### src/rtl/udp_iq_test_source.sv
// I/Q test-pattern source: ramp / sawtooth NCO / full-scale / pass-through, decimated,
// scaled and buffered in a FWFT FIFO with packet framing. Optional macro: UDP_SRC_ROUND_EN.
module udp_iq_test_source #(
    parameter int W       = 16,
    parameter int DEPTH   = 8,
    parameter int PKT_LEN = 256
) (
    input  logic             clk,
    input  logic             rst_n,
    input  logic             clk_en,
    input  logic [1:0]       mode,
    input  logic [31:0]      phase_inc,
    input  logic [3:0]       shift,
    input  logic [15:0]      decim,
    input  logic [W-1:0]     ext_i,
    input  logic [W-1:0]     ext_q,
    input  logic             ext_valid,
    output logic [2*W-1:0]   out_dat,
    output logic             out_valid,
    input  logic             out_ready,
    output logic             out_last,
    output logic [15:0]      drop_cnt
);

    localparam int AW = $clog2(DEPTH);
    localparam int CW = AW + 1;
    localparam int PW = (PKT_LEN > 1) ? $clog2(PKT_LEN) : 1;

    localparam logic [W-1:0] FS_POS  = {1'b0, {(W-1){1'b1}}};
    localparam logic [W-1:0] FS_NEG  = {1'b1, {(W-1){1'b0}}};
    localparam logic [W-1:0] QUARTER = {2'b01, {(W-2){1'b0}}};

`ifdef UDP_SRC_ROUND_EN
    localparam logic signed [W+1:0] SAT_MAX = {3'b000, {(W-1){1'b1}}};
    localparam logic signed [W+1:0] SAT_MIN = {3'b111, {(W-1){1'b0}}};

    // Round-half-up, arithmetic shift, then clamp back into W bits.
    function automatic logic [W-1:0] scale_f(input logic [W-1:0] x, input logic [3:0] sh);
        logic signed [W+1:0] ext_v;
        logic signed [W+1:0] rnd_v;
        logic signed [W+1:0] res_v;
        ext_v = {{2{x[W-1]}}, x};
        if (sh == 4'd0) begin
            rnd_v = '0;
        end else begin
            rnd_v = {{(W+1){1'b0}}, 1'b1} << (sh - 4'd1);
        end
        res_v = (ext_v + rnd_v) >>> sh;
        if (res_v > SAT_MAX) begin
            scale_f = FS_POS;
        end else if (res_v < SAT_MIN) begin
            scale_f = FS_NEG;
        end else begin
            scale_f = res_v[W-1:0];
        end
    endfunction
`else
    // Plain truncating arithmetic shift.
    function automatic logic [W-1:0] scale_f(input logic [W-1:0] x, input logic [3:0] sh);
        scale_f = W'($signed(x) >>> sh);
    endfunction
`endif

    logic [15:0]        dec_q, dec_d;
    logic [W-1:0]       ramp_q, ramp_d;
    logic [31:0]        phase_q, phase_d;
    logic               stg_vld_q, stg_vld_d;
    logic [2*W-1:0]     stg_dat_q, stg_dat_d;
    logic [2*W:0]       mem_q [DEPTH];
    logic [AW-1:0]      wr_ptr_q, wr_ptr_d;
    logic [AW-1:0]      rd_ptr_q, rd_ptr_d;
    logic [CW-1:0]      cnt_q, cnt_d;
    logic               out_valid_q, out_valid_d;
    logic [PW-1:0]      pkt_q, pkt_d;
    logic [15:0]        drop_q, drop_d;

    logic               strobe_s;
    logic [W-1:0]       raw_i_s, raw_q_s;
    logic               pop_s, push_s, drop_s, full_s, last_s;

    // Sample strobe generation and decimator next state.
    always_comb begin
        strobe_s = 1'b0;
        dec_d    = dec_q;
        if (mode == 2'd3) begin
            strobe_s = clk_en & ext_valid;
            dec_d    = 16'd0;
        end else if (clk_en) begin
            if (dec_q >= decim) begin
                strobe_s = 1'b1;
                dec_d    = 16'd0;
            end else begin
                dec_d    = dec_q + 16'd1;
            end
        end else begin
            dec_d = dec_q;
        end
    end

    // Pattern selection, pattern state advance and the scaling stage input.
    always_comb begin
        raw_i_s = '0;
        raw_q_s = '0;
        case (mode)
            2'd0: begin
                raw_i_s = ramp_q;
                raw_q_s = ramp_q;
            end
            2'd1: begin
                raw_i_s = phase_q[31 -: W];
                raw_q_s = phase_q[31 -: W] + QUARTER;
            end
            2'd2: begin
                raw_i_s = FS_POS;
                raw_q_s = FS_NEG;
            end
            2'd3: begin
                raw_i_s = ext_i;
                raw_q_s = ext_q;
            end
            default: begin
                raw_i_s = '0;
                raw_q_s = '0;
            end
        endcase

        if (strobe_s && (mode == 2'd0)) begin
            ramp_d = ramp_q + {{(W-1){1'b0}}, 1'b1};
        end else begin
            ramp_d = ramp_q;
        end

        // The NCO free-runs on the sample clock so decimation does not distort its rate.
        if (clk_en) begin
            phase_d = phase_q + phase_inc;
        end else begin
            phase_d = phase_q;
        end

        stg_vld_d = strobe_s;
        if (strobe_s) begin
            stg_dat_d = {scale_f(raw_i_s, shift), scale_f(raw_q_s, shift)};
        end else begin
            stg_dat_d = stg_dat_q;
        end
    end

    // FIFO bookkeeping, packet framing and drop accounting.
    always_comb begin
        pop_s  = out_valid_q & out_ready;
        full_s = (cnt_q == CW'(DEPTH));
        push_s = stg_vld_q & (~full_s | pop_s);
        drop_s = stg_vld_q & full_s & ~pop_s;
        last_s = (pkt_q == PW'(PKT_LEN - 1));

        case ({push_s, pop_s})
            2'b10:   cnt_d = cnt_q + CW'(1);
            2'b01:   cnt_d = cnt_q - CW'(1);
            default: cnt_d = cnt_q;
        endcase
        out_valid_d = (cnt_d != '0);

        if (push_s) begin
            wr_ptr_d = wr_ptr_q + AW'(1);
        end else begin
            wr_ptr_d = wr_ptr_q;
        end

        if (pop_s) begin
            rd_ptr_d = rd_ptr_q + AW'(1);
        end else begin
            rd_ptr_d = rd_ptr_q;
        end

        if (push_s && last_s) begin
            pkt_d = '0;
        end else if (push_s) begin
            pkt_d = pkt_q + PW'(1);
        end else begin
            pkt_d = pkt_q;
        end

        if (drop_s && (drop_q != 16'hFFFF)) begin
            drop_d = drop_q + 16'd1;
        end else begin
            drop_d = drop_q;
        end
    end

    // State registers, including the FIFO storage (cleared so the idle head reads zero).
    always_ff @(posedge clk or negedge rst_n) begin
        if (!rst_n) begin
            dec_q       <= 16'd0;
            ramp_q      <= '0;
            phase_q     <= 32'd0;
            stg_vld_q   <= 1'b0;
            stg_dat_q   <= '0;
            wr_ptr_q    <= '0;
            rd_ptr_q    <= '0;
            cnt_q       <= '0;
            out_valid_q <= 1'b0;
            pkt_q       <= '0;
            drop_q      <= 16'd0;
            for (int i = 0; i < DEPTH; i++) begin
                mem_q[i] <= '0;
            end
        end else begin
            dec_q       <= dec_d;
            ramp_q      <= ramp_d;
            phase_q     <= phase_d;
            stg_vld_q   <= stg_vld_d;
            stg_dat_q   <= stg_dat_d;
            wr_ptr_q    <= wr_ptr_d;
            rd_ptr_q    <= rd_ptr_d;
            cnt_q       <= cnt_d;
            out_valid_q <= out_valid_d;
            pkt_q       <= pkt_d;
            drop_q      <= drop_d;
            if (push_s) begin
                mem_q[wr_ptr_q] <= {last_s, stg_dat_q};
            end
        end
    end

    assign out_dat   = mem_q[rd_ptr_q][2*W-1:0];
    assign out_last  = mem_q[rd_ptr_q][2*W];
    assign out_valid = out_valid_q;
    assign drop_cnt  = drop_q;

endmodule

### config.mk
export PLATFORM = asap7
export DESIGN_NAME = udp_iq_test_source
export DESIGN_NICKNAME = d
export VERILOG_FILES = /design/src/rtl/udp_iq_test_source.sv
export SDC_FILE = /design/constraint.sdc
export NUM_CORES = 1
export LEC_CHECK = 0
export ABC_AREA = 1
export BUFFER_PORTS_ARGS = -buffer_cell BUFx2_ASAP7_75t_R
export CAP_MARGIN = 5
export CORE_MARGIN = 1.5
export CORE_UTILIZATION = 60
export CORNER = TC
export DETAILED_ROUTE_END_ITERATION = 8
export GPL_TIMING_DRIVEN = 0
export PLACE_DENSITY = 0.84
export SYNTH_ARGS = -nofsm -noshare
export SYNTH_HDL_FRONTEND = slang
export SYNTH_SLANG_ARGS = --single-unit
### constraint.sdc
# times in ps, capacitances in fF
create_clock -name clk -period 459 [get_ports clk]
set_input_delay 0 -clock clk [delete_from_list [all_inputs] [get_ports clk]]
set_output_delay 0 -clock clk [all_outputs]
set_load 1 [all_outputs]
# [Yosys cells after proc, flatten, opt, wreduce, memory -nomap -nowiden]
# Index checks and enable logic that the tools add are counted.
[totals] reg_bits=396 in_bits=91 out_inout_bits=50 word_cells=78
[classes] addsub=10 order_cmp=4 eq_ne=8 n_shift=2 muxes=17 bitwise_logic=10 reduce_logical=8
[op_table] cell="$bwmux W264" count=1
[op_table] cell="$pmux W16 S4" count=2
[op_table] cell="$bmux W33 S3" count=1
[op_table] cell="$demux W33 S3" count=1
[op_table] cell="$mux W33" count=3
[op_table] cell="$add A16 B1 Y16 const B" count=3
[op_table] cell="$mux W16" count=3
[op_table] cell="$add A32 B32 Y32" count=1
[op_table] cell="$sshr A16 B4 Y16" count=2
[op_table] cell="$add A16 B15 Y16 const B" count=1
[op_table] cell="$ge A16 B16 Y1" count=1
[op_table] cell="$mux W8" count=2
[op_table] cell="$ne A16 B16 Y1 const B" count=1
[op_table] cell="$add A8 B1 Y8 const B" count=1
[op_table] cell="$eq A8 B8 Y1 const B" count=1
[op_table] cell="$ge A4 B4 Y1 const B" count=2
[op_table] cell="$not A3 Y4" count=2
[op_table] cell="$pmux W4 S2" count=1
[op_table] cell="$add A3 B1 Y3 const B" count=2
[op_table] cell="$eq A2 B2 Y1 const B" count=3
[op_table] cell="$and A1 B1 Y1" count=5
[op_table] cell="$add A4 B1 Y4 const B" count=1
[op_table] cell="$eq A2 B1 Y1 const B" count=2
[op_table] cell="$eq A4 B4 Y1 const B" count=1
[op_table] cell="other kinds (9)" count=16

# [Logic depth before layout (Yosys ltp)]
# Gate-level depths: netlist (run 1).
[depth] depth_word=7 mapped_depth=13 ltp_nobuf=13

# [Least setup slack after synthesis (run 1)]
# No wires, ideal clock.
[synth_path] path_type="reg2reg" start="reg dec_q[15]" end="reg stg_dat_q[17]" setup_time_ps=22.0 t_arrival_ps=318.1 t_required_ps=437.0 slack_ps=118.9 path_stages_with_launch=12 n_path_buf=1 synth_period_minus_slack_ps=340.1 cell_sequence="DFFASRHQNx1 XOR2x2 NAND2x1 NOR2x1 NAND2x1 AOI21x1 OAI21x1 INVx2 NAND2x2 BUFx6f NAND2x1 NAND2x1"
[synth_between] elab_chain_cells=4
[synth_lines] item="from (decl)" line="64" source="logic [15:0] dec_q, dec_d;"
[synth_lines] item="from (signal assigned)" line="193" source="dec_q <= 16'd0;"
[synth_lines] item="from (signal assigned)" line="208" source="dec_q <= dec_d;"
[synth_lines] item="$ge A16 B16 Y1" line="89" source="if (dec_q >= decim) begin"
[synth_lines] item="$mux W1" line="89"
[synth_lines] item="$mux W1" line="88" source="end else if (clk_en) begin"
[synth_lines] item="$mux W1" line="85" source="if (mode == 2'd3) begin"
[synth_lines] item="to (signal assigned)" line="212" source="stg_dat_q <= stg_dat_d;"
[synth_lines] item="to (decl)" line="68" source="logic [2*W-1:0] stg_dat_q, stg_dat_d;"
# No other way between the ends.
# A chain may end at the register's enable or synchronous reset.

# [Worst setup path after layout (run 1)]
[layout_path] start="reg rd_ptr_q[0]" end="out out_dat[31]"
[layout_between] elab_chain_cells=4
[layout_lines] item="from (decl)" line="71" source="logic [AW-1:0] rd_ptr_q, rd_ptr_d;"
[layout_lines] item="from (signal assigned)" line="214" source="rd_ptr_q <= rd_ptr_d;"
[layout_lines] item="$not A3 Y4 (implied by the code)" line="225" source="assign out_dat = mem_q[rd_ptr_q][2*W-1:0];"
[layout_lines] item="$bmux W33 S3" line="225"
[layout_lines] item="$mux W33 (2 in series)"
[layout_lines] item="to (decl)" line="18" source="output logic [2*W-1:0] out_dat,"
# No other way between the ends. The select of a mux whose other input is x is not followed.

==> out/metrics.csv, run 1 <==
metric;value;unit
gp_congestion;0.630;
num_vias;28763;
skew;11.9;ps
synth_top_area_cell;DFFASRHQNx1;
dp_cells;3619;
post-cts-setup-buffers;0;
nFillCells;3225;
root_buffer;BUFx8;
syn_area;387;sq um
fp.dieH;28.4;um
fp-row-count;93;
routed_wl;9.19;mm
n_antenna_cell;0;
synth_seq_cells;396;
start_util;60.8;%
crit_required;459;ps
yosysUniqueCellTypes;35;
r2r_end;phase_q[31];
reg2reg_depth;13;
register_area;150;sq um
final_core_util;69.3;%
first_global_vias;26435;
stdcell_count;3778;
crit_fanout;10;
synthCells;2852;
period_minus_slack;456;ps
ys_top_cells_by_count;NAND2x1 (411), DFFASRHQNx1 (396), INVx1 (286);
period_share;99.3;%
insertion_delay;99;ps
min_path_type;in2reg;
overflow;0;
p_leak;0.298;uW
ant_nets;0;
portBuffers;135;
critPathCapture;out_dat[31];
areaGrowthSynthToFinish;13.9;%
grt_pass1_wl;14.2;mm
route.detailed.drc;0;
avgViaCountPerCell;7.61;
htreeDepth;1;
worstPathArrival;456;ps
start_kind;flip-flop;
rsz0062_at_grt;no;
clock_tree.buffer_depth;3;
reg2reg_from;phase_q[30];
yosys_warnings;1;
crit_start;rd_ptr_q[0];
end_kind;output port;
fmax;2.19;GHz
clkTransAtPathRegs;19;ps
grt_use_total;13.6;%
synth-seq-area-share;38.8;%
status;finished clean;
synth.top_cell.area_share;38.8;%
yosysMostFrequentCell;NAND2x1;
die_w;28.4;um
hold_violations;0;
powerDensity;13200;mW/mm^2
core_area;636;sq um
clock-sinks;396;
cts_buffers;23;
multi_input_area;212;sq um
dp_hpwl;7.09;mm
synth.avg_cell_area;0.136;sq um
max-vdd-ir-drop;5.52;mV
die_area;806;sq um
drive_gt1_share;24.9;%
wl_m2;2.88;mm
setup-violations-final;0;
cts_tree;done;
relSlewSlack;33.5;%
drv_slew;0;
worstMarginPinSlew;213;ps
design.portCount;141;
wl_m3;4.76;mm
grt_start_max_net_pins;99;
crit_type;reg2out;
wire_per_inst;2.43;um
cap_viol_max_count;0;
r2r_setup_slack;50;ps
synth-main-ff-cell;DFFASRHQNx1;
nets;3623;
wl_m4;1.33;mm
synthArstFlopShare;100;%
synth_area_leaders;DFFASRHQNx1 (39%), NAND2x1 (9.3%), OAI21x1 (7.9%);
drt_iter0_markers;586;
dr.pass1.iters;5;
==> cells in the final DEF (no fill, tap or decap), types with 18 or more instances in the layout <==
master and count:
TIEHIx1 396, AND2x2 23, BUFx2 397, AOI22x1 31, NOR2x1 264, XOR2x2 94
OAI22x1 18, DFFASRHQNx1 396, AND3x1 39, AOI21x1 238, OA21x2 264, BUFx16f 20
XNOR2x2 28, INVx1 285, AO21x1 249, NAND2x1 411, AOI221x1 29, OAI21x1 262
==> timing repair <==
item / CTS / global route
hold buffers: 119 / 0
endpoints found under the setup margin: 3 / 0
endpoints found under the hold margin: 387 / 0
==> how the worst min path moves through the flow <==
stage	depth (start not counted)	end	slack, ps	start
6_report	7	stg_dat_q[25]	0.9	shift[2]
3_5_place_dp	1	mem_q[109]	16	rst_n
5_1_grt	6	ramp_q[12]	3	clk_en
4_1_cts	7	stg_dat_q[25]	0.4	shift[2]
3_3_place_gp	3	phase_q[0]	43	phase_inc[0]
2_1_floorplan	0	cnt_q[0]	-21	rst_n
==> flip-flops by register name (all words and copies together), names as in the netlist <==
name	count
ramp_q	16
drop_cnt	16
cnt_q	4
mem_q	264
out_valid	1
pkt_q	8
wr_ptr_q	3
stg_vld_q	1
rd_ptr_q	3
stg_dat_q	32
dec_q	16
phase_q	32
==> cell type report <==
type                       count  share of cell area (%)
multi-input combinational   2012                    48.1
sequential                   396                    34.1
timing repair buffer         258                    4.65
tie                          396                    3.93
inverter                     289                    2.88
buffer                       154                    2.67
clock buffer                  31                    1.78
tap                          233                    1.54
clock inverter                 9                   0.324
==> routing by layer <==
metal	global-route usage, %	share of wire, %
M2	31.6	31
M5	1.96	2.4
M7	0	0
M3	29.7	52
M4	2.80	14
M6	0	0.011
==> logic make-up (layout without fill, tap and decap cells) <==
group	Yosys count	count (layout)	synth area share (%)
compound gates	1100	1100	31.4
xor+xnor	122	122	5.06
fa+ha+maj	5	5	0.207
buf+inv	443	741	6.32
flops	396	396	38.8
other cells	1	396	0.0113
simple gates	785	785	18.2
==> per-stage QoR <==
step / TNS (ps) / hold slack, ps / area (sq um) / total power [uW] / setup WS (ps)
floorplan: 0 / -21.2 / 404 / 4460 / 119
global placement: -98791 / 43.0 / 421 / 4970 / -282
detailed placement: 0 / 15.6 / 422 / 5010 / 71.8
CTS: 0 / 0.449 / 441 / 5800 / 14.7
global route: 0 / 3.11 / 441 / 6000 / 0.941
finish: 0 / 0.871 / 441 / 5820 / 3.12
==> where the power goes <==
part,internal (uW),switching [uW]
clock network,369,377
registers,1570,333
logic,1440,1730
total,3380,2440
==> worst max-delay path, cell delays in order, from the launching register on <==
cell and delay (ps):
DFFASRHQNx1 58, BUFx2 35, INVx2 28, NOR2x2 28, INVx1 19, BUFx2 38, BUFx2 47, OA21x2 32
OA21x2 23, AOI22x1 12, BUFx2 27
Power figures use the tool's default switching activity.
==> run 2: changes to the inputs <==
--- a/config.mk
+++ b/config.mk
@@ -13,7 +13,9 @@
 export CORNER = TC
 export DETAILED_ROUTE_END_ITERATION = 8
 export GPL_TIMING_DRIVEN = 0
+export MAX_ROUTING_LAYER = M5
 export PLACE_DENSITY = 0.84
+export RECOVER_POWER = 100
 export SYNTH_ARGS = -nofsm -noshare
 export SYNTH_HDL_FRONTEND = slang
 export SYNTH_SLANG_ARGS = --single-unit
==> run 2 against run 1 <==
  * The flow now finishes with violations (slew limit)
  * Clock-buffer cell count is the same
  * Flip-flop and latch count is the same
  * Total power decreased by 0.15%
  * Worst hold slack improved by 1.5 ps
  * Global-route usage grew 4.2 points
  * First-iteration DRC count rose by 4.9%
==> out/metrics.csv, run 2 (synthesis results as in run 1) <==
metric;value;unit
crit_slowest_cell;DFFASRHQNx1;
top_regs;mem_q x264, phase_q x32, stg_dat_q x32;
wire_per_inst;2.43;um
start_util;60.8;%
die_area;806;sq um
core_area;636;sq um
clkTransAtPathRegs;17;ps
clock_tree.buffer_depth;3;
avgViaCountPerCell;7.57;
drive_gt1_share;24.7;%
die_w;28.4;um
first_global_vias;26357;
fp.dieH;28.4;um
portBuffers;135;
crit_type;reg2out;
crit_chain;BUFx2, INVx2, NOR2x2, INVx1, BUFx2, BUFx2, OA21x2, OA21x2, AOI22x1, BUFx2;
cts_buffers;23;
insertion_delay;100;ps
htreeDepth;1;
r2r_setup_slack;23;ps
fmax;2.20;GHz
layout_common_cells;NAND2x1 (415), BUFx2 (410), DFFASRHQNx1 (396), TIEHIx1 (396), INVx1 (286);
max-vdd-ir-drop;5.52;mV
reg2reg_depth;12;
grt_start_max_net_pins;99;
worstMarginPinSlew;495;ps
combPwrFrac;54.4;%
period_minus_slack;454;ps
nets;3623;
overflow;0;
seqPwrFrac;32.8;%
crit_start;rd_ptr_q[0];
switchingPower;2430;uW
setup-violations-final;0;
num_vias;28618;
crit_fanout;10;
drv_slew;191;
crit_required;459;ps
fp-row-count;93;
cp_slowest_stage_delay;58;ps
internal_power;3380;uW
powerDensity;13300;mW/mm^2
r2r_end;stg_dat_q[16];
reg2reg_from;dec_q[11];
clock-sinks;396;
period_share;99.0;%
crit_path_frequent_cell;BUFx2;
end_kind;output port;
pwr-share-clk;12.8;%
hold_violations;0;
n_antenna_cell;0;
largest-register;mem_q;
route.detailed.drc;0;
path_buf_inv;6;
cap_viol_max_count;0;
worstPathArrival;454;ps
cp.depth;10;
cts_tree;done;
status;complete, but fails checks;
relSlewSlack;-54.8;%
min_path_type;in2reg;
grt_pass1_wl;14.2;mm
grt_use_total;17.8;%
routed_wl;9.18;mm
dp_slack;71.7;ps
drt_iter0_markers;615;
skew;11.5;ps
final_common_cell;NAND2x1;
design.portCount;141;
p_leak;0.294;uW
violations;slew limit;
crit_family;buffers and inverters;
final_core_util;69.0;%
root_buffer;BUFx8;
dr.pass1.iters;4;
rsz0062_at_grt;no;
swShare;41.9;%
setup_ws;4.57;ps
ant_nets;0;
areaGrowthSynthToFinish;13.4;%
start_kind;flip-flop;
largest_reg_flops;264;
critPathCapture;out_dat[31];
dp_hpwl;7.09;mm
gp_congestion;0.710;
## run 2: cell types whose count changed in the layout (fill, tap and decap cells not counted), moves of 3 or more
| cell | previous run | this run |
|---|---|---|
| BUFx24 | 4 | 1 |
| BUFx6f | 4 | 1 |
| NAND2x2 | 6 | 2 |
| BUFx2 | 397 | 410 |
| BUFx3 | 6 | 2 |
| NAND2x1 | 411 | 415 |
## run 2: layout make-up
cell class / count / area (sq um)
Timing Repair Buffer: 258 / 19.2
Inverter: 289 / 12.7
Tie cell: 396 / 17.3
Multi-Input combinational cell: 2012 / 212
Clock inverter: 9 / 1.43
Sequential cell: 396 / 150
Tap cell: 233 / 6.79
Fill cell: 3244 / 197
Clock buffer: 31 / 7.86
Buffer: 154 / 11.4
## run 2: repair_timing
action	4_1_cts	5_1_grt
hold buffers	119	0
endpoints found under the hold margin	387	0
setup buffers	0	0
endpoints found under the setup margin	3	0
## run 2: per-stage QoR
stage	power, uW	hold slack [ps]	instance area [sq um]	setup TNS (ps)	instances
3_5_place_dp	5010	15.6	422	0	3619
5_1_grt	5990	0.334	439	0	3778
2_1_floorplan	4460	-21.2	404	0	3247
3_3_place_gp	4970	43.0	421	-98863	3615
4_1_cts	5800	0.381	441	0	3778
6_report	5810	2.36	439	0	3778
## run 2: power by group through the flow
stage / clock network [uW] / logic (uW) / registers, uW
final: 743 / 3160 / 1910
after global routing: 773 / 3290 / 1930
after CTS: 743 / 3150 / 1900
after detailed placement: 0 / 3090 / 1930
after global placement: 0 / 3040 / 1930
after floorplan: 0 / 2590 / 1880
## run 2: routing by layer
metal	share of wire, %	track usage [%]	routed length, um
M6	0	-	0
M5	2.4	1.91	223
M4	14	2.44	1280
M7	0	-	0
M3	52	29.7	4760
M2	32	32.0	2920
## run 2: worst min path at each step
stage	startpoint	endpoint	slack, ps	cells after the start
finish	shift[2]	stg_dat_q[25]	2	7
global route	clk_en	ramp_q[12]	0.3	6
CTS	shift[2]	stg_dat_q[25]	0.4	7
detailed placement	rst_n	mem_q[109]	16	1
global placement	phase_inc[0]	phase_q[0]	43	3
floorplan	rst_n	cnt_q[0]	-21	0
## run 2: tightest hold or removal path: stages
cell	delay, ps
BUFx2	16
BUFx2	24
BUFx2	27
OAI21x1	12
NAND2x1	11
AOI21x1	13
AOI21x1	10
==> run 3: changes to the inputs <==
==> constraint.sdc (replaced) <==
# times in ps, capacitances in fF
create_clock -name clk -period 429 [get_ports clk]
set_input_delay 0 -clock clk [delete_from_list [all_inputs] [get_ports clk]]
set_output_delay 0 -clock clk [all_outputs]
set_load 1 [all_outputs]
==> run 3 against run 2 <==
  * The flow still finishes with violations (slew limit)
  * Clock skew up 0.21 ps
  * Utilization about the same
  * Total power up 7.0%
  * Flip-flop and latch count unchanged
  * Wire length about the same
  * Design area about the same
  * First-iteration DRC count up 3.3%
  * Sequential share of layout area about the same
  * Sequential power up 7%
  * Critical path type unchanged
  * Largest cell class unchanged
  * Largest power group unchanged
==> out/metrics.csv, run 3 (synthesis results as in run 1) <==
metric;value;unit
status;complete, but fails checks;
violations;slew limit;
internal_power;3620;uW
num_vias;28700;
hold_depth;7;
skew;11.7;ps
root_buffer;BUFx8;
dp_cells;3619;
drt_iter0_markers;635;
min_from;shift[2];
start_kind;flip-flop;
routed_wl;9.18;mm
dr.pass1.iters;4;
start_util;60.8;%
wl_m4;1.25;mm
p_leak;0.295;uW
hold_violations;0;
rsz0062_at_grt;no;
largest_reg_flops;264;
grt_use_total;17.7;%
min_to;stg_dat_q[25];
placed_area;422;sq um
drive_gt1_share;24.8;%
worstPathArrival;429;ps
largest-register;mem_q;
cts_buffers;23;
wl_m3;4.76;mm
n_antenna_cell;0;
clock_tree.buffer_depth;3;
crit_type;reg2out;
r2r_end;mem_q[203];
r2r_setup_slack;12;ps
avgViaCountPerCell;7.60;
max-vdd-ir-drop;5.92;mV
dp_slack;41.7;ps
layout_common_cells;NAND2x1 (414), BUFx2 (403), DFFASRHQNx1 (396), TIEHIx1 (396), INVx1 (284);
crit_fanout;10;
clock-sinks;396;
reg2reg_depth;9;
drv_slew;156;
design.portCount;141;
switchingPower;2610;uW
min_path_type;in2reg;
top_regs;mem_q x264, phase_q x32, stg_dat_q x32;
first_global_vias;26355;
pwr-share-clk;12.8;%
worstMarginPinSlew;493;ps
reg2reg_from;cnt_q[1];
fp.dieH;28.4;um
swShare;41.9;%
setup-violations-final;0;
wl_m2;2.95;mm
cts_tree;done;
crit_chain;BUFx2, NOR2x1, INVx2, BUFx2, OA211x2, NAND2x1, OA21x2, BUFx2;
stdcell_count;3777;
grt_pass1_wl;14.2;mm
crit_path_frequent_cell;BUFx2;
core_area;636;sq um
period_minus_slack;429;ps
period_share;100;%
insertion_delay;100;ps
die_w;28.4;um
seqPwrFrac;32.8;%
relSlewSlack;-54.1;%
setup_tns;0;ps
ant_nets;0;
combPwrFrac;54.4;%
overflow;0;
crit_slowest_cell;DFFASRHQNx1;
cap_viol_max_count;0;
powerDensity;14200;mW/mm^2
clkTransAtPathRegs;18;ps
die_area;806;sq um
nets;3622;
final_common_cell;NAND2x1;
fp-row-count;93;
cp_slowest_stage_delay;59;ps
dp_hpwl;7.09;mm
gp_congestion;0.710;
wire_per_inst;2.43;um
end_kind;output port;
final_cell_area;439;sq um
areaGrowthSynthToFinish;13.5;%
route.detailed.drc;0;
setup_ws;0.187;ps
crit_required;429;ps
htreeDepth;1;
grt_start_max_net_pins;99;
fmax;2.33;GHz
portBuffers;135;
## run 3: area by class of cell
cell class	count	area, sq um
sequential	396	150
clock inverter	9	1.43
timing repair buffer	258	19.2
multi-input combinational	2012	212
tie	396	17.3
tap	233	6.79
inverter	289	12.7
buffer	153	11.6
fill	3233	197
clock buffer	31	7.86
## run 3: how the worst max path moves through the flow
stage | slack, ps | cells after the start | from | to
after floorplan | 89 | 11 | dec_q[15] | stg_dat_q[17]
after global placement | -313 | 1 | rst_n | dec_q[2]
after detailed placement | 42 | 11 | dec_q[11] | stg_dat_q[19]
after CTS | 6 | 9 | rd_ptr_q[0] | out_dat[2]
after global routing | 1 | 8 | rd_ptr_q[0] | out_dat[22]
final | 0.2 | 8 | rd_ptr_q[0] | out_last
## run 3: per-layer routing
layer | track usage (%) | vias up | part of all wire [%]
M7 | - | - | 0
M2 | 32.0 | 15940 | 32
M3 | 29.7 | 2204 | 52
M4 | 2.47 | 172 | 14
M6 | - | 0 | 0
M5 | 1.91 | 0 | 2.4
M1 | - | 10384 | -
## run 3: power groups by stage
stage | combinational, uW | sequential [uW] | clock [uW]
after floorplan | 2770 | 2010 | 0
after CTS | 3370 | 2040 | 795
after detailed placement | 3300 | 2060 | 0
after global routing | 3520 | 2070 | 827
final | 3380 | 2040 | 796
after global placement | 3250 | 2070 | 0
## run 3: timing repair
action | in CTS | in global routing
endpoints found under the setup margin | 20 | 8
hold buffers | 119 | 0
setup buffers | 0 | 0
endpoints found under the hold margin | 387 | 0
## run 3: worst max-delay path, delay by kind of cell (launching register included)
kind,cells,cell delay (ps)
AO/OA/AOI/OAI,2,70
AND/OR/NAND/NOR,2,61
buffers and inverters,4,135
flip-flops,1,59
## run 3: stage by stage
| step | power (uW) | utilization, % | hold slack, ps |
|---|---|---|---|
| 6_report | 6220 | 69.0 | 2.69 |
| 4_1_cts | 6200 | 69.3 | 0.381 |
| 3_5_place_dp | 5370 | 66.4 | 15.6 |
| 3_3_place_gp | 5320 | 66.1 | 43.0 |
| 5_1_grt | 6410 | 69.0 | 1.54 |
| 2_1_floorplan | 4780 | - | -21.2 |
